This design was run with a modified .lib file in place of the original IHP SG13G2 PDK's. Gate delays, capacitances and power were changed (see the excerpt below), so these are not the results of the original IHP SG13G2. The PDK's .lef, .gds and wire RC files are unchanged.

### src/rtl/vga_timing.sv
// vga_timing
// Raster timing generator for a 640x480 @ 60 Hz display path.
// Divides clk into a one-cycle pixel strobe and steps the horizontal
// (DrawX) and vertical (DrawY) counters. The sync/enable decodes are
// registered from the next counter values, so they always describe the
// pixel currently presented on DrawX/DrawY.
//
// Ports:
//   clk          system clock
//   reset        synchronous, active-high reset
//   DrawX        current pixel column, 0..H_TOTAL-1
//   DrawY        current pixel row, 0..V_TOTAL-1
//   hsync        horizontal sync, active low
//   vsync        vertical sync, active low
//   vde          video data enable, high in the visible region
//   pixel_en     one-clk strobe, once per pixel period
//   frame_start  one-clk pulse when a new frame begins at (0,0)
module vga_timing #(
  parameter int H_VISIBLE = 640,
  parameter int H_FRONT   = 16,
  parameter int H_SYNC    = 96,
  parameter int H_BACK    = 48,
  parameter int V_VISIBLE = 480,
  parameter int V_FRONT   = 10,
  parameter int V_SYNC    = 2,
  parameter int V_BACK    = 33,
  parameter int CLK_DIV   = 4
) (
  input  logic       clk,
  input  logic       reset,
  output logic [9:0] DrawX,
  output logic [9:0] DrawY,
  output logic       hsync,
  output logic       vsync,
  output logic       vde,
  output logic       pixel_en,
  output logic       frame_start
);

  localparam int H_TOTAL = H_VISIBLE + H_FRONT + H_SYNC + H_BACK;
  localparam int V_TOTAL = V_VISIBLE + V_FRONT + V_SYNC + V_BACK;

  if (H_TOTAL > 1024 || V_TOTAL > 1024) begin : g_bad_total
    $error("vga_timing: H_TOTAL and V_TOTAL must not exceed 1024");
  end
  if (CLK_DIV < 1 || CLK_DIV > 16) begin : g_bad_div
    $error("vga_timing: CLK_DIV must be in 1..16");
  end

  localparam int DIV_W = (CLK_DIV > 1) ? $clog2(CLK_DIV) : 1;
  localparam logic [DIV_W-1:0] DIV_LAST = DIV_W'(CLK_DIV - 1);

  localparam logic [9:0] H_LAST = 10'(H_TOTAL - 1);
  localparam logic [9:0] V_LAST = 10'(V_TOTAL - 1);

  // Decode bounds are 11 bits so an end value of exactly 1024 stays exact.
  localparam logic [10:0] H_VIS_END  = 11'(H_VISIBLE);
  localparam logic [10:0] H_SYNC_BEG = 11'(H_VISIBLE + H_FRONT);
  localparam logic [10:0] H_SYNC_END = 11'(H_VISIBLE + H_FRONT + H_SYNC);
  localparam logic [10:0] V_VIS_END  = 11'(V_VISIBLE);
  localparam logic [10:0] V_SYNC_BEG = 11'(V_VISIBLE + V_FRONT);
  localparam logic [10:0] V_SYNC_END = 11'(V_VISIBLE + V_FRONT + V_SYNC);

  logic [DIV_W-1:0] div_q, div_d;
  logic [9:0]       x_q, x_d;
  logic [9:0]       y_q, y_d;
  logic             hsync_q, hsync_d;
  logic             vsync_q, vsync_d;
  logic             vde_q, vde_d;
  logic             fs_q, fs_d;
  logic             pix_tick;

  assign pix_tick = (div_q == DIV_LAST);

  always_comb begin
    div_d   = div_q + 1'b1;
    x_d     = x_q;
    y_d     = y_q;
    fs_d    = 1'b0;
    hsync_d = 1'b1;
    vsync_d = 1'b1;
    vde_d   = 1'b0;

    if (pix_tick) begin
      div_d = '0;
      if (x_q == H_LAST) begin
        x_d = '0;
        if (y_q == V_LAST) begin
          y_d  = '0;
          // Registered together with the counters, so it is high exactly
          // in the first cycle that shows (0,0) after the frame wrap.
          fs_d = 1'b1;
        end else begin
          y_d = y_q + 10'd1;
        end
      end else begin
        x_d = x_q + 10'd1;
      end
    end

    // Decode the values the counters are about to take, so the registered
    // decodes line up with DrawX/DrawY without a pipeline offset.
    hsync_d = !(({1'b0, x_d} >= H_SYNC_BEG) && ({1'b0, x_d} < H_SYNC_END));
    vsync_d = !(({1'b0, y_d} >= V_SYNC_BEG) && ({1'b0, y_d} < V_SYNC_END));
    vde_d   = ({1'b0, x_d} < H_VIS_END) && ({1'b0, y_d} < V_VIS_END);
  end

  always_ff @(posedge clk) begin
    if (reset) begin
      div_q   <= '0;
      x_q     <= '0;
      y_q     <= '0;
      hsync_q <= 1'b1;
      vsync_q <= 1'b1;
      vde_q   <= 1'b1;
      fs_q    <= 1'b0;
    end else begin
      div_q   <= div_d;
      x_q     <= x_d;
      y_q     <= y_d;
      hsync_q <= hsync_d;
      vsync_q <= vsync_d;
      vde_q   <= vde_d;
      fs_q    <= fs_d;
    end
  end

  assign DrawX       = x_q;
  assign DrawY       = y_q;
  assign hsync       = hsync_q;
  assign vsync       = vsync_q;
  assign vde         = vde_q;
  // With CLK_DIV=1 the divider compare is always true; gate it so the
  // strobe is low while reset is held.
  assign pixel_en    = pix_tick & ~reset;
  assign frame_start = fs_q;

endmodule

### config.mk
export PLATFORM = ihp-sg13g2
export DESIGN_NAME = vga_timing
export DESIGN_NICKNAME = d
export VERILOG_FILES = /design/src/rtl/vga_timing.sv
export SDC_FILE = /design/constraint.sdc
export NUM_CORES = 1
export LEC_CHECK = 0
export BUFFER_PORTS_ARGS = -buffer_cell sg13g2_buf_2
export CORE_MARGIN = 24
export CORE_UTILIZATION = 55
export CTS_CLUSTER_DIAMETER = 30
export CTS_CLUSTER_SIZE = 7
export DETAILED_ROUTE_END_ITERATION = 10
export GPL_TIMING_DRIVEN = 0
export LIB_FILES = /design/modified/sg13g2_stdcell_typ_1p20V_25C.lib
export PLACE_DENSITY_LB_ADDON = 0.3
export SYNTH_ARGS = -nofsm -noshare
export SYNTH_HDL_FRONTEND = slang
export SYNTH_SLANG_ARGS = --single-unit
### constraint.sdc
create_clock -name clk -period 3.3 [get_ports clk]
set_input_delay 0.165 -clock clk [delete_from_list [all_inputs] [get_ports clk]]
set_output_delay 0.165 -clock clk [all_outputs]
set_load 0.02 [all_outputs]
### ihp-sg13g2_excerpts/config.mk
# Some lines of ihp-sg13g2/config.mk
# The design's config.mk overrides what is set with ?=.
export DONT_USE_CELLS += \
sg13g2_lgcp_1 \
sg13g2_sighold \
sg13g2_slgcp_1 \
sg13g2_dfrbp_2
export CORE_MARGIN ?= 17.5
export PLACE_DENSITY ?= 0.65
export MIN_ROUTING_LAYER    ?= Metal2
export MAX_ROUTING_LAYER    ?= Metal5
### ihp-sg13g2_excerpts/tech.lef
# Some lines of ihp-sg13g2/lef/sg13g2_tech.lef
LAYER Metal1
  TYPE ROUTING ;
  DIRECTION HORIZONTAL ;
  PITCH 0.42 ;
  WIDTH 0.16 ;
END Metal1
LAYER Metal2
  TYPE ROUTING ;
  DIRECTION VERTICAL ;
  PITCH 0.48 ;
  WIDTH 0.20 ;
END Metal2
LAYER Metal3
  TYPE ROUTING ;
  DIRECTION HORIZONTAL ;
  PITCH 0.42 ;
  WIDTH 0.20 ;
END Metal3
LAYER Metal4
  TYPE ROUTING ;
  DIRECTION VERTICAL ;
  PITCH 0.48 ;
  WIDTH 0.20 ;
END Metal4
LAYER Metal5
  TYPE ROUTING ;
  DIRECTION HORIZONTAL ;
  PITCH 0.42 ;
  WIDTH 0.20 ;
END Metal5
# Some lines of ihp-sg13g2/lef/sg13g2_stdcell.lef
SITE CoreSite
  CLASS CORE ;
  SIZE 0.48 BY 3.78 ;
END CoreSite
### ihp-sg13g2_excerpts/setRC.tcl
# Some lines of ihp-sg13g2/setRC.tcl
# Resistance in kohm and capacitance in pF, per um of wire. Final timing uses extracted values instead.
set_layer_rc -layer Metal2 -resistance 2.53519E-03 -capacitance 1.69121E-04
set_layer_rc -layer Metal3 -resistance 1.54329E-03 -capacitance 1.82832E-04
set_layer_rc -layer Metal4 -resistance 6.31424E-04 -capacitance 1.66454E-04
set_layer_rc -layer Metal5 -resistance 6.84051E-04 -capacitance 8.57431E-05
set_wire_rc -signal -resistance 2.07259E-03 -capacitance 1.73072E-04
set_wire_rc -clock -resistance 2.48603E-03 -capacitance 1.44812E-04
### ihp-sg13g2_excerpts/modified/cells.lib
/* modified .lib: these are not the original PDK's values */
/* An excerpt, not the whole library; the values are the modified ones that the flow read. Cells:
   for some kinds of gate, the type with the most total area after synthesis of run 1. It also
   covers part of the worst setup path after layout of run 1. Delay tables are given for some arcs
   of that path, cut to the rows and columns near its slews and loads. Further tables are examples,
   with their first few index points only. Everything else is left out. */
/* /design/modified/sg13g2_stdcell_typ_1p20V_25C.lib (modified) */
library (sg13g2_stdcell_typ_1p20V_25C) {
  delay_model : table_lookup;
  capacitive_load_unit (1,pf);
  leakage_power_unit : "1pW";
  time_unit : "1ns";
  voltage_unit : "1V";
  nom_voltage : 1.2;
  power_lut_template (POWER_7x7ds1) {
    variable_1 : input_transition_time;
    variable_2 : total_output_net_capacitance;
  }
  lu_table_template (TIMING_DELAY_7x7ds1) {
    variable_1 : input_net_transition;
    variable_2 : total_output_net_capacitance;
  }
  power_lut_template (passive_POWER_7x1ds1) {
    variable_1 : input_transition_time;
  }
  cell (sg13g2_a21oi_1) {
    area : 9.072;
    cell_leakage_power : 76.6996;
    pin (Y) {
      direction : "output";
      function : "!((A1*A2)+B1)";
      timing () {
        related_pin : "A2";
        timing_sense : negative_unate;
        timing_type : combinational;
        cell_fall (TIMING_DELAY_7x7ds1) {
          index_1 ("0.174, 0.3294");
          index_2 ("0.001, 0.0234");
          values ( \
            "0.0859685, 0.195448", \
            "0.110719, 0.245582" \
          );
        }
      }
    }
    pin (A1) {
      direction : "input";
      capacitance : 0.00352629;
    }
    pin (A2) {
      direction : "input";
      capacitance : 0.0035679;
    }
    pin (B1) {
      direction : "input";
      capacitance : 0.0033676;
    }
  }
  cell (sg13g2_and3_1) {
    area : 12.7008;
    cell_leakage_power : 130.529;
    pin (X) {
      direction : "output";
      function : "(A*B*C)";
      timing () {
        related_pin : "A";
        timing_sense : positive_unate;
        timing_type : combinational;
        cell_rise (TIMING_DELAY_7x7ds1) {
          index_1 ("0.0186, 0.0966, 0.174");
          index_2 ("0.001, 0.0234");
          values ( \
            "0.0863044, 0.158888", \
            "0.116832, 0.189905", \
            "0.139055, 0.213602" \
          );
        }
      }
    }
    pin (A) {
      direction : "input";
      capacitance : 0.00205393;
    }
    pin (B) {
      direction : "input";
      capacitance : 0.00203667;
    }
    pin (C) {
      direction : "input";
      capacitance : 0.00204321;
    }
  }
  cell (sg13g2_buf_8) {
    area : 23.5872;
    cell_leakage_power : 526.444;
    pin (X) {
      direction : "output";
      function : "A";
      timing () {
        related_pin : "A";
        timing_sense : positive_unate;
        timing_type : combinational;
        cell_rise (TIMING_DELAY_7x7ds1) {
          index_1 ("0.0186, 0.0966, 0.174");
          index_2 ("0.001, 0.1872");
          values ( \
            "0.064251, 0.148018", \
            "0.10773, 0.192849", \
            "0.136017, 0.223394" \
          );
        }
      }
    }
    pin (A) {
      direction : "input";
      capacitance : 0.00685262;
    }
  }
  cell (sg13g2_dfrbpq_1) {
    area : 48.9888;
    cell_leakage_power : 270.573;
    pin (Q) {
      direction : "output";
      function : "IQ";
      timing () {
        related_pin : "CLK";
        timing_sense : non_unate;
        timing_type : rising_edge;
        cell_rise (TIMING_DELAY_7x7ds1) {
          index_1 ("0.0186, 0.0966, 0.174");
          index_2 ("0.0234, 0.039");
          values ( \
            "0.250358, 0.299305", \
            "0.293463, 0.342541", \
            "0.322332, 0.371398" \
          );
        }
      }
    }
    pin (CLK) {
      direction : "input";
      capacitance : 0.00315744;
      internal_power () {
        rise_power (passive_POWER_7x1ds1) {
          index_1 ("0.0186, 0.0966");
          values ( \
            "0.0130352, 0.0125794" \
          );
        }
      }
    }
    pin (D) {
      direction : "input";
      capacitance : 0.00161837;
    }
    pin (RESET_B) {
      direction : "input";
      capacitance : 0.00579879;
    }
    ff (IQ,IQN) {
      clear : "RESET_B'";
      clocked_on : "CLK";
      next_state : "D";
    }
  }
  cell (sg13g2_inv_1) {
    area : 5.4432;
    cell_leakage_power : 33.3917;
    pin (Y) {
      direction : "output";
      function : "!(A)";
      timing () {
        related_pin : "A";
        timing_sense : negative_unate;
        timing_type : combinational;
        cell_rise (TIMING_DELAY_7x7ds1) {
          index_1 ("0.0186, 0.0966");
          index_2 ("0.001, 0.0234, 0.039");
          values ( \
            "0.0172743, 0.0713134, 0.107635", \
            "0.0334601, 0.106998, 0.144767" \
          );
        }
      }
    }
    pin (A) {
      direction : "input";
      capacitance : 0.00232263;
    }
  }
  cell (sg13g2_mux2_1) {
    area : 18.144;
    cell_leakage_power : 145.34;
    pin (X) {
      direction : "output";
      function : "(!S*A0)+(S*A1)";
      timing () {
        related_pin : "A0";
        timing_sense : positive_unate;
        timing_type : combinational;
        cell_rise (TIMING_DELAY_7x7ds1) {
          index_1 ("0.0186, 0.0966, 0.174");
          index_2 ("0.001, 0.0234, 0.039");
          values ( \
            "0.0637652, 0.120764, 0.156591", \
            "0.0924288, 0.149696, 0.185601", \
            "0.111934, 0.169922, 0.205943" \
          );
        }
      }
    }
    pin (A0) {
      direction : "input";
      capacitance : 0.0030308;
    }
    pin (A1) {
      direction : "input";
      capacitance : 0.00314422;
    }
    pin (S) {
      direction : "input";
      capacitance : 0.00550484;
    }
  }
  cell (sg13g2_nand2_1) {
    area : 7.2576;
    cell_leakage_power : 51.9972;
    pin (Y) {
      direction : "output";
      function : "!(A*B)";
    }
    pin (A) {
      direction : "input";
      capacitance : 0.0023376;
    }
    pin (B) {
      direction : "input";
      capacitance : 0.00241228;
    }
  }
  cell (sg13g2_nand4_1) {
    area : 10.8864;
    pin (Y) {
      direction : "output";
      function : "!(A*B*C*D)";
      timing () {
        related_pin : "B";
        timing_sense : negative_unate;
        timing_type : combinational;
        cell_fall (TIMING_DELAY_7x7ds1) {
          index_1 ("0.0186, 0.0966, 0.174, 0.3294");
          index_2 ("0.001, 0.0234, 0.039");
          values ( \
            "0.0826189, 0.28907, 0.430977", \
            "0.112641, 0.326221, 0.468824", \
            "0.134022, 0.36145, 0.505102", \
            "0.164915, 0.42552, 0.575169" \
          );
        }
      }
    }
    pin (A) {
      direction : "input";
      capacitance : 0.00232553;
    }
    pin (B) {
      direction : "input";
      capacitance : 0.00243838;
    }
    pin (C) {
      direction : "input";
      capacitance : 0.00245355;
    }
    pin (D) {
      direction : "input";
      capacitance : 0.00242947;
    }
  }
  cell (sg13g2_nor2_1) {
    area : 7.2576;
    cell_leakage_power : 85.4112;
    pin (Y) {
      direction : "output";
      function : "!(A+B)";
      internal_power () {
        related_pin : "B";
        rise_power (POWER_7x7ds1) {
          index_1 ("0.0186, 0.0966");
          index_2 ("0.001, 0.0234, 0.039");
          values ( \
            "0.00197527, 0.00234472, 0.00234694", \
            "0.0019015, 0.00212074, 0.00215215" \
          );
        }
      }
    }
    pin (A) {
      direction : "input";
      capacitance : 0.00291905;
    }
    pin (B) {
      direction : "input";
      capacitance : 0.0028023;
    }
  }
  cell (sg13g2_nor4_1) {
    area : 10.8864;
    pin (Y) {
      direction : "output";
      function : "!(A+B+C+D)";
      timing () {
        related_pin : "B";
        timing_sense : negative_unate;
        timing_type : combinational;
        cell_rise (TIMING_DELAY_7x7ds1) {
          index_1 ("0.0966, 0.174");
          index_2 ("0.001, 0.0234");
          values ( \
            "0.121071, 0.359655", \
            "0.135988, 0.378349" \
          );
        }
      }
    }
    pin (A) {
      direction : "input";
      capacitance : 0.00286728;
    }
    pin (B) {
      direction : "input";
      capacitance : 0.00288288;
    }
    pin (C) {
      direction : "input";
      capacitance : 0.00285344;
    }
    pin (D) {
      direction : "input";
      capacitance : 0.00271929;
    }
  }
  cell (sg13g2_or2_1) {
    area : 9.072;
    cell_leakage_power : 81.5754;
    pin (X) {
      direction : "output";
      function : "(A+B)";
      timing () {
        related_pin : "A";
        timing_sense : positive_unate;
        timing_type : combinational;
        cell_rise (TIMING_DELAY_7x7ds1) {
          index_1 ("0.0186, 0.0966, 0.174");
          index_2 ("0.001, 0.0234, 0.039");
          values ( \
            "0.0546757, 0.118671, 0.160801", \
            "0.0907245, 0.155227, 0.197409", \
            "0.113972, 0.179318, 0.22146" \
          );
        }
      }
    }
    pin (A) {
      direction : "input";
      capacitance : 0.00224656;
    }
    pin (B) {
      direction : "input";
      capacitance : 0.00209038;
    }
  }
  cell (sg13g2_tiehi) {
    area : 7.2576;
    cell_leakage_power : 32.517;
    pin (L_HI) {
      direction : "output";
      function : "1";
    }
  }
  cell (sg13g2_xnor2_1) {
    area : 14.5152;
    cell_leakage_power : 99.3312;
    pin (Y) {
      direction : "output";
      function : "!(A^B)";
      timing () {
        related_pin : "A";
        timing_sense : non_unate;
        timing_type : combinational;
        cell_rise (TIMING_DELAY_7x7ds1) {
          index_1 ("0.0186, 0.0966");
          index_2 ("0.001, 0.0234");
          values ( \
            "0.0826821, 0.283351", \
            "0.124545, 0.332246" \
          );
        }
      }
      internal_power () {
        related_pin : "B";
        rise_power (POWER_7x7ds1) {
          index_1 ("0.0186, 0.0966, 0.174");
          index_2 ("0.001, 0.0234");
          values ( \
            "0.00620463, 0.00617885", \
            "0.00594163, 0.00606459", \
            "0.00594598, 0.00607547" \
          );
        }
      }
    }
    pin (A) {
      direction : "input";
      capacitance : 0.00505961;
    }
    pin (B) {
      direction : "input";
      capacitance : 0.00457948;
    }
  }
}
The following results are with the modified .lib, not the original.
Cells and area after synthesis of run 1, for the excerpt's cell types --
Instances and area:
- dfrbpq_1 | count 26, total area 1273.7 µm²
- xnor2_1 | count 13, total area 188.7 µm²
- nor2_1 | count 23, total area 166.9 µm²
- nand2_1 | count 12, total area 87.1 µm²
- nor4_1 | count 8, total area 87.1 µm²
- nand4_1 | count 6, total area 65.3 µm²
- and3_1 | count 4, total area 50.8 µm²
- inv_1 | count 8, total area 43.5 µm²
- mux2_1 | count 2, total area 36.3 µm²
- a21oi_1 | count 3, total area 27.2 µm²
- buf_8 | count 1, total area 23.6 µm²
- or2_1 | count 2, total area 18.1 µm²
- tiehi | count 1, total area 7.3 µm²
- other types (14) | count 38, total area 417.3 µm²
- total | count 147, total area 2493.0 µm²

Slew, load and delay along the final worst setup path of run 1 --
Extracted parasitics: loads include the wires, and delays are computed at the effective capacitance, not at the whole load.
Start of the path: path type register to register, launch clock arrival 0.2368 ns
Arcs:
- dfrbpq_1 | pins CLK -> Q, edges rise -> rise, input wire delay 0.0000 ns, input slew 0.0892 ns, load capacitance 0.0235 pF, arc delay 0.2894 ns, output arrival 0.5262 ns
- nand4_1 | pins B -> Y, edges rise -> fall, input wire delay 0.0003 ns, input slew 0.1144 ns, load capacitance 0.0286 pF, arc delay 0.3817 ns, output arrival 0.9082 ns
- nor2_1 | pins A -> Y, edges fall -> rise, input wire delay 0.0003 ns, input slew 0.3898 ns, load capacitance 0.0175 pF, arc delay 0.2153 ns, output arrival 1.1238 ns
- a21oi_1 | pins A2 -> Y, edges rise -> fall, input wire delay 0.0001 ns, input slew 0.1825 ns, load capacitance 0.0076 pF, arc delay 0.1200 ns, output arrival 1.2439 ns
- nor4_1 | pins B -> Y, edges fall -> rise, input wire delay 0.0001 ns, input slew 0.1046 ns, load capacitance 0.0142 pF, arc delay 0.2628 ns, output arrival 1.5069 ns
- nand3b_1 | pins A_N -> Y, edges rise -> rise, input wire delay 0.0002 ns, input slew 0.2543 ns, load capacitance 0.0034 pF, arc delay 0.1536 ns, output arrival 1.6606 ns
End of the path: data arrival time 1.6606 ns, data required time 3.4041 ns, setup slack 1.7435 ns

The following results are with the modified .lib, not the original.
==> results.sh, run 1 <==
export IMPL_status="completed"
export IMPL_arrival_ns=1.66
export IMPL_dr_first_iter_drc_count=139
export IMPL_globalRouteOverflowTotal=0
export IMPL_vias_per_cell=5.80
export IMPL_htree_levels=2
export IMPL_dp_final_hpwl_um=3740
export IMPL_setup_violations_final=0
export IMPL_cts_setup_buffers=0
export IMPL_cts_tree="done"
export IMPL_rsz0062_at_grt="false"
export IMPL_ys_seq_elements=26
export IMPL_slew_viol_final=0
export IMPL_placed_area_um2=2920
export IMPL_fin_area_um2=3000
export IMPL_hold_path_depth=3
export IMPL_path_clk_slew_ns=0.09
export IMPL_synth_area_um2=2490
export IMPL_clock_sinks=26
export IMPL_cp_max_fo=5
export IMPL_dr_total_vias=1200
export IMPL_die_w_um=115
export IMPL_hold_viol_final=0
export IMPL_die_h_um=115
export IMPL_antenna_found_initial=0
export IMPL_clock_skew_ns=0.0113
export IMPL_well_tap_count=0
export IMPL_final_nets=209
export IMPL_firstDrtPassIters=4
export IMPL_crit_slowest_cell="nand4_1"
export IMPL_synth_seq_area_share=0.511
export IMPL_wirelength_metal2_um=2360
export IMPL_synth_main_ff_cell="dfrbpq_1"
export IMPL_worstPathRequired_ns=3.40
export IMPL_routedWlPerCell_um=22.4
export IMPL_holdBufCountCts=0
export IMPL_design_die_area_um2=13300
export IMPL_cap_violations=0
export IMPL_grt_max_degree=9
export IMPL_core_area_um2=4320
export IMPL_grt_util_all_layers=0.0515
export IMPL_cts_made_buffers=5
export IMPL_drv_fanout=0
export IMPL_grt_pass1_vias=1205
export IMPL_cp_cell_sequence="nand4_1 -> nor2_1 -> a21oi_1 -> nor4_1 -> nand3b_1"
export IMPL_drive_gt1_frac=0.174
export IMPL_finalCritPeriodShare=0.472
export IMPL_total_power_uw=639
export IMPL_dp_slack_ns=1.81
export IMPL_area_growth_pct=20.3
export IMPL_fin_setup_tns_ns=0
export IMPL_wirelength_um=4630
export IMPL_critPathTopFamily="simple AND/OR/NAND/NOR gates"
export IMPL_grt_pass1_wl_um=7780
export IMPL_maxSlewHeadroom=0.845
export IMPL_hp_class="in2reg"
export IMPL_p_leak_uw=0.0582
export IMPL_synth_cell_type_count=27
export IMPL_drc=0
export IMPL_wl_metal4_um=391
export IMPL_yosys_warnings=1
export IMPL_worst_pin_slew_ns=0.390
export IMPL_fmax_mhz=642
export IMPL_io_buffers=26
export IMPL_powerDensity_nw_per_um2=213
export IMPL_wl_metal3_um=1860
export IMPL_place_congestion=0.501
export IMPL_criticalPathCategory="reg2reg"
export IMPL_drtAntennaViolNets=0
export IMPL_cts_resized=0
export IMPL_n_antenna_cell=0
export IMPL_end_kind="register"
export IMPL_layout_setup_ws_ns=1.74
export IMPL_path_buf_inv=0
export IMPL_std_cell_rows=17
export IMPL_start_util=0.577
export IMPL_crit_cells=5
export IMPL_synth_area_per_cell_um2=17.0
export IMPL_clk_latency_ns=0.24
export IMPL_synth_cells=147
export IMPL_period_needed_ns=1.56
export IMPL_boundaryPins=27
export IMPL_ir_worst_vdd_uv=1280
export IMPL_cts_max_path_buffers=2
export IMPL_r2r_cells=5
export IMPL_cp_slowest_stage_delay_ns=0.38
export IMPL_clockRootBuffer="buf_2"
export IMPL_critPathLaunchType="register"
where the power goes:
group	internal (uW)	switching (uW)
registers	493	2.41
clock network	66.1	64.7
logic	3.60	9.39
synth_stat cells, drive strengths merged, types with 4 or more instances:
cell | number | share of area
dfrbpq | 26 | 0.51
inv | 8 | 0.017
buf | 4 | 0.018
nor2 | 24 | 0.071
xnor2 | 13 | 0.076
nand2 | 12 | 0.035
and3 | 4 | 0.020
nor3 | 10 | 0.039
nand4 | 6 | 0.026
xor2 | 6 | 0.035
nor4 | 8 | 0.035
nand3 | 6 | 0.022
kinds of logic after synthesis:
logic type | count (synthesis) | share of synthesized area
XOR/XNOR | 19 | 0.111
flip-flops | 26 | 0.511
AND/OR/NAND/NOR | 82 | 0.303
AO/OA/AOI/OAI | 5 | 0.0218
other | 1 | 0.00291
multiplexers | 2 | 0.0146
buffers and inverters | 12 | 0.0357
registers in the layout (all words and copies together) (netlist names):
name         count
div_q            2
DrawY           10
frame_start      1
vde              1
hsync            1
vsync            1
DrawX           10
metrics by stage:
stage / utilization / hold WS (ns) / cells
floorplan: - / 0.310 / 172
global placement: 0.674 / 0.340 / 198
detailed placement: 0.677 / 0.344 / 200
CTS: 0.695 / 0.190 / 207
global route: 0.695 / 0.176 / 207
finish: 0.695 / 0.202 / 207
final timing paths:
check | start | end | slack, ns
hold / removal | reset | DrawY[4] | 0.20
setup / recovery | div_q[1] | vsync | 1.74
hold reg to reg | div_q[0] | div_q[0] | 0.37
setup reg to reg | div_q[1] | vsync | 1.74
placed cells by master (no fill, tap or decap), drive strengths merged:
master / netlist / layout
a21oi: 3 / 3
xor2: 6 / 6
nand3: 6 / 6
tiehi: 1 / 26
nor3: 10 / 10
or2: 2 / 2
nor2: 24 / 24
and2: 2 / 2
xnor2: 13 / 13
nor4: 8 / 8
a21o: 1 / 1
buf: 4 / 39
a221oi: 1 / 1
nand2: 12 / 12
inv: 8 / 8
or3: 1 / 1
mux2: 2 / 2
dfrbpq: 26 / 26
nand4: 6 / 6
and4: 3 / 3
nand3b: 2 / 2
nand2b: 1 / 1
and3: 4 / 4
nor2b: 1 / 1
worst reg2reg max path: stages, from the launching register on:
cell and delay (ns):
dfrbpq_1 0.29, nand4_1 0.38, nor2_1 0.22, a21oi_1 0.12, nor4_1 0.26, nand3b_1 0.15
per-layer routing:
layer	vias to the layer above	track usage	part of all wire
Metal5	-	0	0.0035
Metal3	72	0.0729	0.40
Metal1	614	-	-
Metal4	6	0.00205	0.084
Metal2	508	0.139	0.51
cell type report:
cell class              count  area, um2
inverters                   8       43.5
clock buffers               7       74.4
flip-flops and latches     26       1270
plain buffers               4       45.4
repair buffers             28        250
tie cells                  26        189
multi-input cells         108       1120
fillers                   204       1320
(Power assumes the default switching activity.)
==> run 2: changes to the inputs <==
==> constraint.sdc (replaced) <==
create_clock -name clk -period 1.49 [get_ports clk]
set_input_delay 0.0745 -clock clk [delete_from_list [all_inputs] [get_ports clk]]
set_output_delay 0.0745 -clock clk [all_outputs]
set_load 0.02 [all_outputs]
The following results are with the modified .lib, not the original.
==> results.sh, run 2 (synthesized netlist as in run 1, its figures left out) <==
export IMPL_dr_first_iter_drc_count=135
export IMPL_cp_slowest_stage_delay_ns=0.27
export IMPL_routedWlPerCell_um=22.7
export IMPL_wl_metal3_um=1890
export IMPL_grt_pass1_wl_um=7880
export IMPL_well_tap_count=0
export IMPL_drtAntennaViolNets=0
export IMPL_area_growth_pct=22.6
export IMPL_hold_start="reset"
export IMPL_worst_pin_slew_ns=0.227
export IMPL_r2r_end="DrawX[9]"
export IMPL_holdPathEnd="DrawY[4]"
export IMPL_dr_total_vias=1245
export IMPL_cp_max_fo=6
export IMPL_hp_class="in2reg"
export IMPL_setup_violations_final=0
export IMPL_cts_made_buffers=5
export IMPL_finalCritPeriodShare=0.936
export IMPL_dp_final_hpwl_um=3740
export IMPL_swShare=0.121
export IMPL_worstPathRequired_ns=1.59
export IMPL_status="completed"
export IMPL_fill_cells=205
export IMPL_maxSlewHeadroom=0.910
export IMPL_design_die_area_um2=13300
export IMPL_wl_metal4_um=429
export IMPL_clock_skew_ns=0.0130
export IMPL_io_buffers=26
export IMPL_std_cell_rows=17
export IMPL_drv_fanout=0
export IMPL_hold_viol_final=0
export IMPL_grt_max_degree=9
export IMPL_seqCellArea_um2=1280
export IMPL_criticalPathCategory="reg2reg"
export IMPL_layout_common_cells="32 x buf_2, 26 x tiehi, 23 x dfrbpq_1, 23 x nor2_1, 13 x xnor2_1"
export IMPL_r2r_cells=7
export IMPL_cap_violations=0
export IMPL_holdBufCountCts=0
export IMPL_die_h_um=115
export IMPL_grt_pass1_vias=1218
export IMPL_reg2reg_slack_ns=0.1
export IMPL_n_antenna_cell=0
export IMPL_fmax_mhz=717
export IMPL_multi_input_area_um2=1140
export IMPL_p_leak_uw=0.0560
export IMPL_htree_levels=2
export IMPL_period_needed_ns=1.39
export IMPL_clockRootBuffer="buf_2"
export IMPL_drive_gt1_frac=0.199
export IMPL_cts_max_path_buffers=2
export IMPL_powerDensity_nw_per_um2=465
export IMPL_clk_latency_ns=0.24
export IMPL_crit_slowest_cell="dfrbpq_1"
export IMPL_p_switching_uw=172
export IMPL_top_layer_used="Metal5"
export IMPL_hold_path_depth=3
export IMPL_globalRouteOverflowTotal=0
export IMPL_end_kind="register"
export IMPL_vias_per_cell=5.90
export IMPL_dp_cells=200
export IMPL_intPower_uw=1250
export IMPL_cts_tree="done"
export IMPL_combPwrFrac=0.020
export IMPL_fin_setup_tns_ns=0
export IMPL_drc=0
export IMPL_core_area_um2=4320
export IMPL_firstDrtPassIters=4
export IMPL_total_power_uw=1420
export IMPL_rsz0062_at_grt="false"
export IMPL_ir_worst_vdd_uv=2840
export IMPL_arrival_ns=1.50
export IMPL_die_w_um=115
export IMPL_clkPwrFrac=0.206
export IMPL_slew_viol_final=0
export IMPL_wirelength_um=4800
export IMPL_cp_cell_sequence="nand4_1 -> buf_2 -> buf_1 -> nor3_2 -> nand3_1 -> xnor2_1 -> nor2_1"
export IMPL_wirelength_metal2_um=2450
export IMPL_stdcell_count=211
export IMPL_boundaryPins=27
export IMPL_critPathLaunchType="register"
export IMPL_place_congestion=0.501
export IMPL_power_frac_seq=0.774
export IMPL_reg2reg_from="DrawX[1]"
export IMPL_final_common_cell="buf_2"
export IMPL_clock_sinks=26
export IMPL_start_util=0.577
export IMPL_antenna_found_initial=0
export IMPL_final_nets=213
export IMPL_path_clk_slew_ns=0.09
export IMPL_grt_util_all_layers=0.0521
-- run 2: final cells by class --
| cell class | count | share of cell area |
|---|---|---|
| Sequential cell | 26 | 0.418 |
| Clock buffer | 7 | 0.0243 |
| Inverter | 8 | 0.0142 |
| Tie cell | 26 | 0.0617 |
| Buffer | 4 | 0.0148 |
| Timing Repair Buffer | 32 | 0.0920 |
| Multi-Input combinational cell | 108 | 0.374 |
-- run 2: what timing repair did --
action / in CTS / in global routing
setup buffers: 2 / 2
endpoints found under the setup margin: 3 / 5
gates resized for setup: 1 / 4
pin swaps: 0 / 2
-- run 2: stage by stage --
| step | area [um2] | setup slack, ns | utilization | hold slack (ns) |
|---|---|---|---|---|
| floorplan | 2670 | 0.183 | - | 0.228 |
| global placement | 2910 | 0.0988 | 0.674 | 0.340 |
| detailed placement | 2920 | -0.00253 | 0.677 | 0.344 |
| CTS | 3030 | 0.102 | 0.701 | 0.0991 |
| global route | 3060 | 0.0108 | 0.708 | 0.0826 |
| finish | 3060 | 0.0951 | 0.708 | 0.106 |
-- run 2: worst max path at each step --
stage | from | to | slack (ns) | depth (start not counted)
global route | DrawX[7] | DrawY[2] | 0.01 | 5
floorplan | DrawX[0] | DrawX[9] | 0.18 | 5
CTS | DrawX[4] | vsync | 0.10 | 5
global placement | div_q[0] | vsync | 0.1 | 5
detailed placement | div_q[0] | vsync | -0.003 | 5
finish | DrawX[1] | DrawX[9] | 0.1 | 7
-- run 2: power by group through the flow --
stage | registers, uW | clock network, uW | logic, uW
floorplan | 1120 | 0 | 18.3
global placement | 1120 | 0 | 25.7
detailed placement | 1130 | 0 | 27.9
CTS | 1100 | 301 | 28.1
global route | 1100 | 327 | 34.1
finish | 1100 | 292 | 29.1
-- run 2: critical path, delay by kind of cell, from the launching register on --
kind	cells	cell delay (ns)
and+or+nand+nor	4	0.53
DFF	1	0.27
buffers and inverters	2	0.26
xor gates and xnor gates	1	0.19
-- run 2: layer usage --
| layer | GRT usage | up-vias |
|---|---|---|
| Metal3 | 0.0734 | 83 |
| Metal5 | 0 | - |
| Metal2 | 0.141 | 536 |
| Metal1 | - | 624 |
| Metal4 | 0.00239 | 2 |
==> run 3: changes to the inputs <==
--- a/config.mk
+++ b/config.mk
@@ -6,7 +6,7 @@
 export NUM_CORES = 1
 export LEC_CHECK = 0
 export BUFFER_PORTS_ARGS = -buffer_cell sg13g2_buf_2
-export CORE_MARGIN = 24
+export CORE_MARGIN = 22
 export CORE_UTILIZATION = 55
 export CTS_CLUSTER_DIAMETER = 30
 export CTS_CLUSTER_SIZE = 7
@@ -14,6 +14,8 @@
 export GPL_TIMING_DRIVEN = 0
 export LIB_FILES = /design/modified/sg13g2_stdcell_typ_1p20V_25C.lib
 export PLACE_DENSITY_LB_ADDON = 0.3
+export REMOVE_ABC_BUFFERS = 1
+export SETUP_SLACK_MARGIN = 0.3
 export SYNTH_ARGS = -nofsm -noshare
 export SYNTH_HDL_FRONTEND = slang
 export SYNTH_SLANG_ARGS = --single-unit
The following results are with the modified .lib, not the original.
==> results.sh, run 3 (synthesized netlist as in run 1, its figures left out) <==
export IMPL_status="completed"
export IMPL_vias_per_cell=5.68
export IMPL_clock_sinks=26
export IMPL_clockRootBuffer="buf_2"
export IMPL_io_buffers=26
export IMPL_hp_class="in2reg"
export IMPL_powerDensity_nw_per_um2=429
export IMPL_criticalPathCategory="reg2reg"
export IMPL_crit_top_cell="buf_1"
export IMPL_dp_final_hpwl_um=3670
export IMPL_p_switching_uw=180
export IMPL_crit_slowest_cell="dfrbpq_2"
export IMPL_maxSlewHeadroom=0.916
export IMPL_n_antenna_cell=0
export IMPL_cp_slowest_stage_delay_ns=0.24
export IMPL_worst_pin_slew_ns=0.211
export IMPL_htree_levels=2
export IMPL_firstDrtPassIters=4
export IMPL_layout_setup_ws_ns=0.189
export IMPL_dr_total_vias=1374
export IMPL_ir_worst_vdd_uv=3060
export IMPL_cp_cell_sequence="or3_1 -> buf_1 -> nor4_2 -> buf_1 -> nand2_1 -> xnor2_1 -> nor2_1"
export IMPL_fill_cells=195
export IMPL_globalRouteOverflowTotal=0
export IMPL_clock_skew_ns=0.0132
export IMPL_path_buf_inv=2
export IMPL_dr_first_iter_drc_count=66
export IMPL_start_util=0.577
export IMPL_arrival_ns=1.41
export IMPL_reg2reg_from="DrawX[7]"
export IMPL_slew_viol_final=0
export IMPL_std_cell_rows=17
export IMPL_finalCritPeriodShare=0.873
export IMPL_swShare=0.126
export IMPL_reg2reg_slack_ns=0.19
export IMPL_drv_fanout=0
export IMPL_grt_max_degree=9
export IMPL_rsz0062_at_grt="true"
export IMPL_antenna_found_initial=0
export IMPL_grt_util_all_layers=0.0605
export IMPL_intPower_uw=1250
export IMPL_cts_tree="done"
export IMPL_grt_pass1_wl_um=8350
export IMPL_clk_latency_ns=0.24
export IMPL_routedWlPerCell_um=23.0
export IMPL_drive_gt1_frac=0.273
export IMPL_period_needed_ns=1.30
export IMPL_r2r_end="DrawY[3]"
export IMPL_core_area_um2=4320
export IMPL_final_nets=244
export IMPL_clkPwrFrac=0.209
export IMPL_grt_pass1_vias=1295
export IMPL_hold_path_depth=3
export IMPL_area_growth_pct=33.9
export IMPL_end_kind="register"
export IMPL_final_common_cell="buf_2"
export IMPL_design_die_area_um2=12400
export IMPL_cts_max_path_buffers=2
export IMPL_die_h_um=111
export IMPL_well_tap_count=0
export IMPL_holdPathEnd="DrawY[8]"
export IMPL_p_leak_uw=0.0484
export IMPL_dp_slack_ns=-0.0101
export IMPL_setup_violations_final=0
export IMPL_power_frac_seq=0.765
export IMPL_combPwrFrac=0.027
export IMPL_hold_ws_ns=0.125
export IMPL_r2r_cells=7
export IMPL_wirelength_um=5560
export IMPL_cp_max_fo=4
export IMPL_fmax_mhz=769
export IMPL_place_congestion=0.518
export IMPL_hold_viol_final=0
export IMPL_path_clk_slew_ns=0.10
export IMPL_critPathLaunchType="register"
export IMPL_cts_made_buffers=5
export IMPL_hold_start="reset"
export IMPL_die_w_um=111
export IMPL_drc=0
export IMPL_layout_common_cells="40 x buf_2, 32 x buf_1, 26 x tiehi"
export IMPL_drtAntennaViolNets=0
export IMPL_critPathTopFamily="simple AND/OR/NAND/NOR gates"
export IMPL_boundaryPins=27
export IMPL_worstPathRequired_ns=1.60
export IMPL_holdBufCountCts=0
export IMPL_cap_violations=0
==> run 3: changes by cell type in the layout (fill, tap and decap cells not counted), moves of 4 or more <==
cell      before  now
buf_1          8   32
buf_2         32   40
dfrbpq_1      23   15
dfrbpq_2       3   11
nand2_1       12    8
nand2_2        0    4
==> run 3: cell type report <==
type / instances / area (um2) / share of cell area
clock buffers: 7 / 74.4 / 0.0223
inverters: 8 / 43.5 / 0.0130
multi-input cells: 108 / 1190 / 0.356
flip-flops and latches: 26 / 1290 / 0.388
tie cells: 26 / 189 / 0.0565
repair buffers: 67 / 550 / 0.165
==> run 3: how the worst max path moves through the flow <==
stage                     endpoint      from  cells after the start
final                     DrawY[3]  DrawX[7]                      7
after global routing      DrawY[3]  DrawX[7]                      7
after CTS                    vsync  div_q[0]                      6
after detailed placement     vsync  div_q[0]                      5
after global placement       vsync  div_q[0]                      5
after floorplan           DrawX[9]  DrawX[0]                      5
==> run 3: stage by stage <==
| stage | utilization | total power (uW) | cell area (um2) | std cells | TNS (ns) |
|---|---|---|---|---|---|
| floorplan | - | 1140 | 2630 | 168 | 0 |
| global placement | 0.663 | 1150 | 2860 | 194 | 0 |
| detailed placement | 0.670 | 1150 | 2890 | 198 | -0.0144 |
| CTS | 0.740 | 1430 | 3200 | 225 | 0 |
| global route | 0.773 | 1460 | 3340 | 242 | 0 |
| finish | 0.773 | 1430 | 3340 | 242 | 0 |
==> run 3: routing by layer <==
metal / vias to the layer above / share of wire / global-route usage / wire, um
Metal3: 68 / 0.40 / 0.0855 / 2240
Metal1: 686 / - / - / -
Metal2: 620 / 0.53 / 0.168 / 2960
Metal5: - / 0 / 0 / 0
Metal4: 0 / 0.065 / 0 / 363
==> run 3: what timing repair did <==
action | CTS | global route
pin swaps | 9 | 15
gates resized for setup | 18 | 9
setup buffers | 20 | 17
setup endpoints to repair | 18 | 18
hold endpoints to repair | 0 | 0
==> run 3: power by group through the flow <==
stage                     combinational [uW]  sequential (uW)  clock, uW
after floorplan                         14.5             1120          0
after global placement                  24.3             1120          0
after detailed placement                27.1             1130          0
after CTS                               35.7             1100        298
after global routing                    42.9             1090        324
final                                   38.5             1100        299
==> run 3: tightest hold or removal path, stage by stage <==
cell,delay [ns]
buf_2,0.08
buf_1,0.14
a21oi_1,0.05
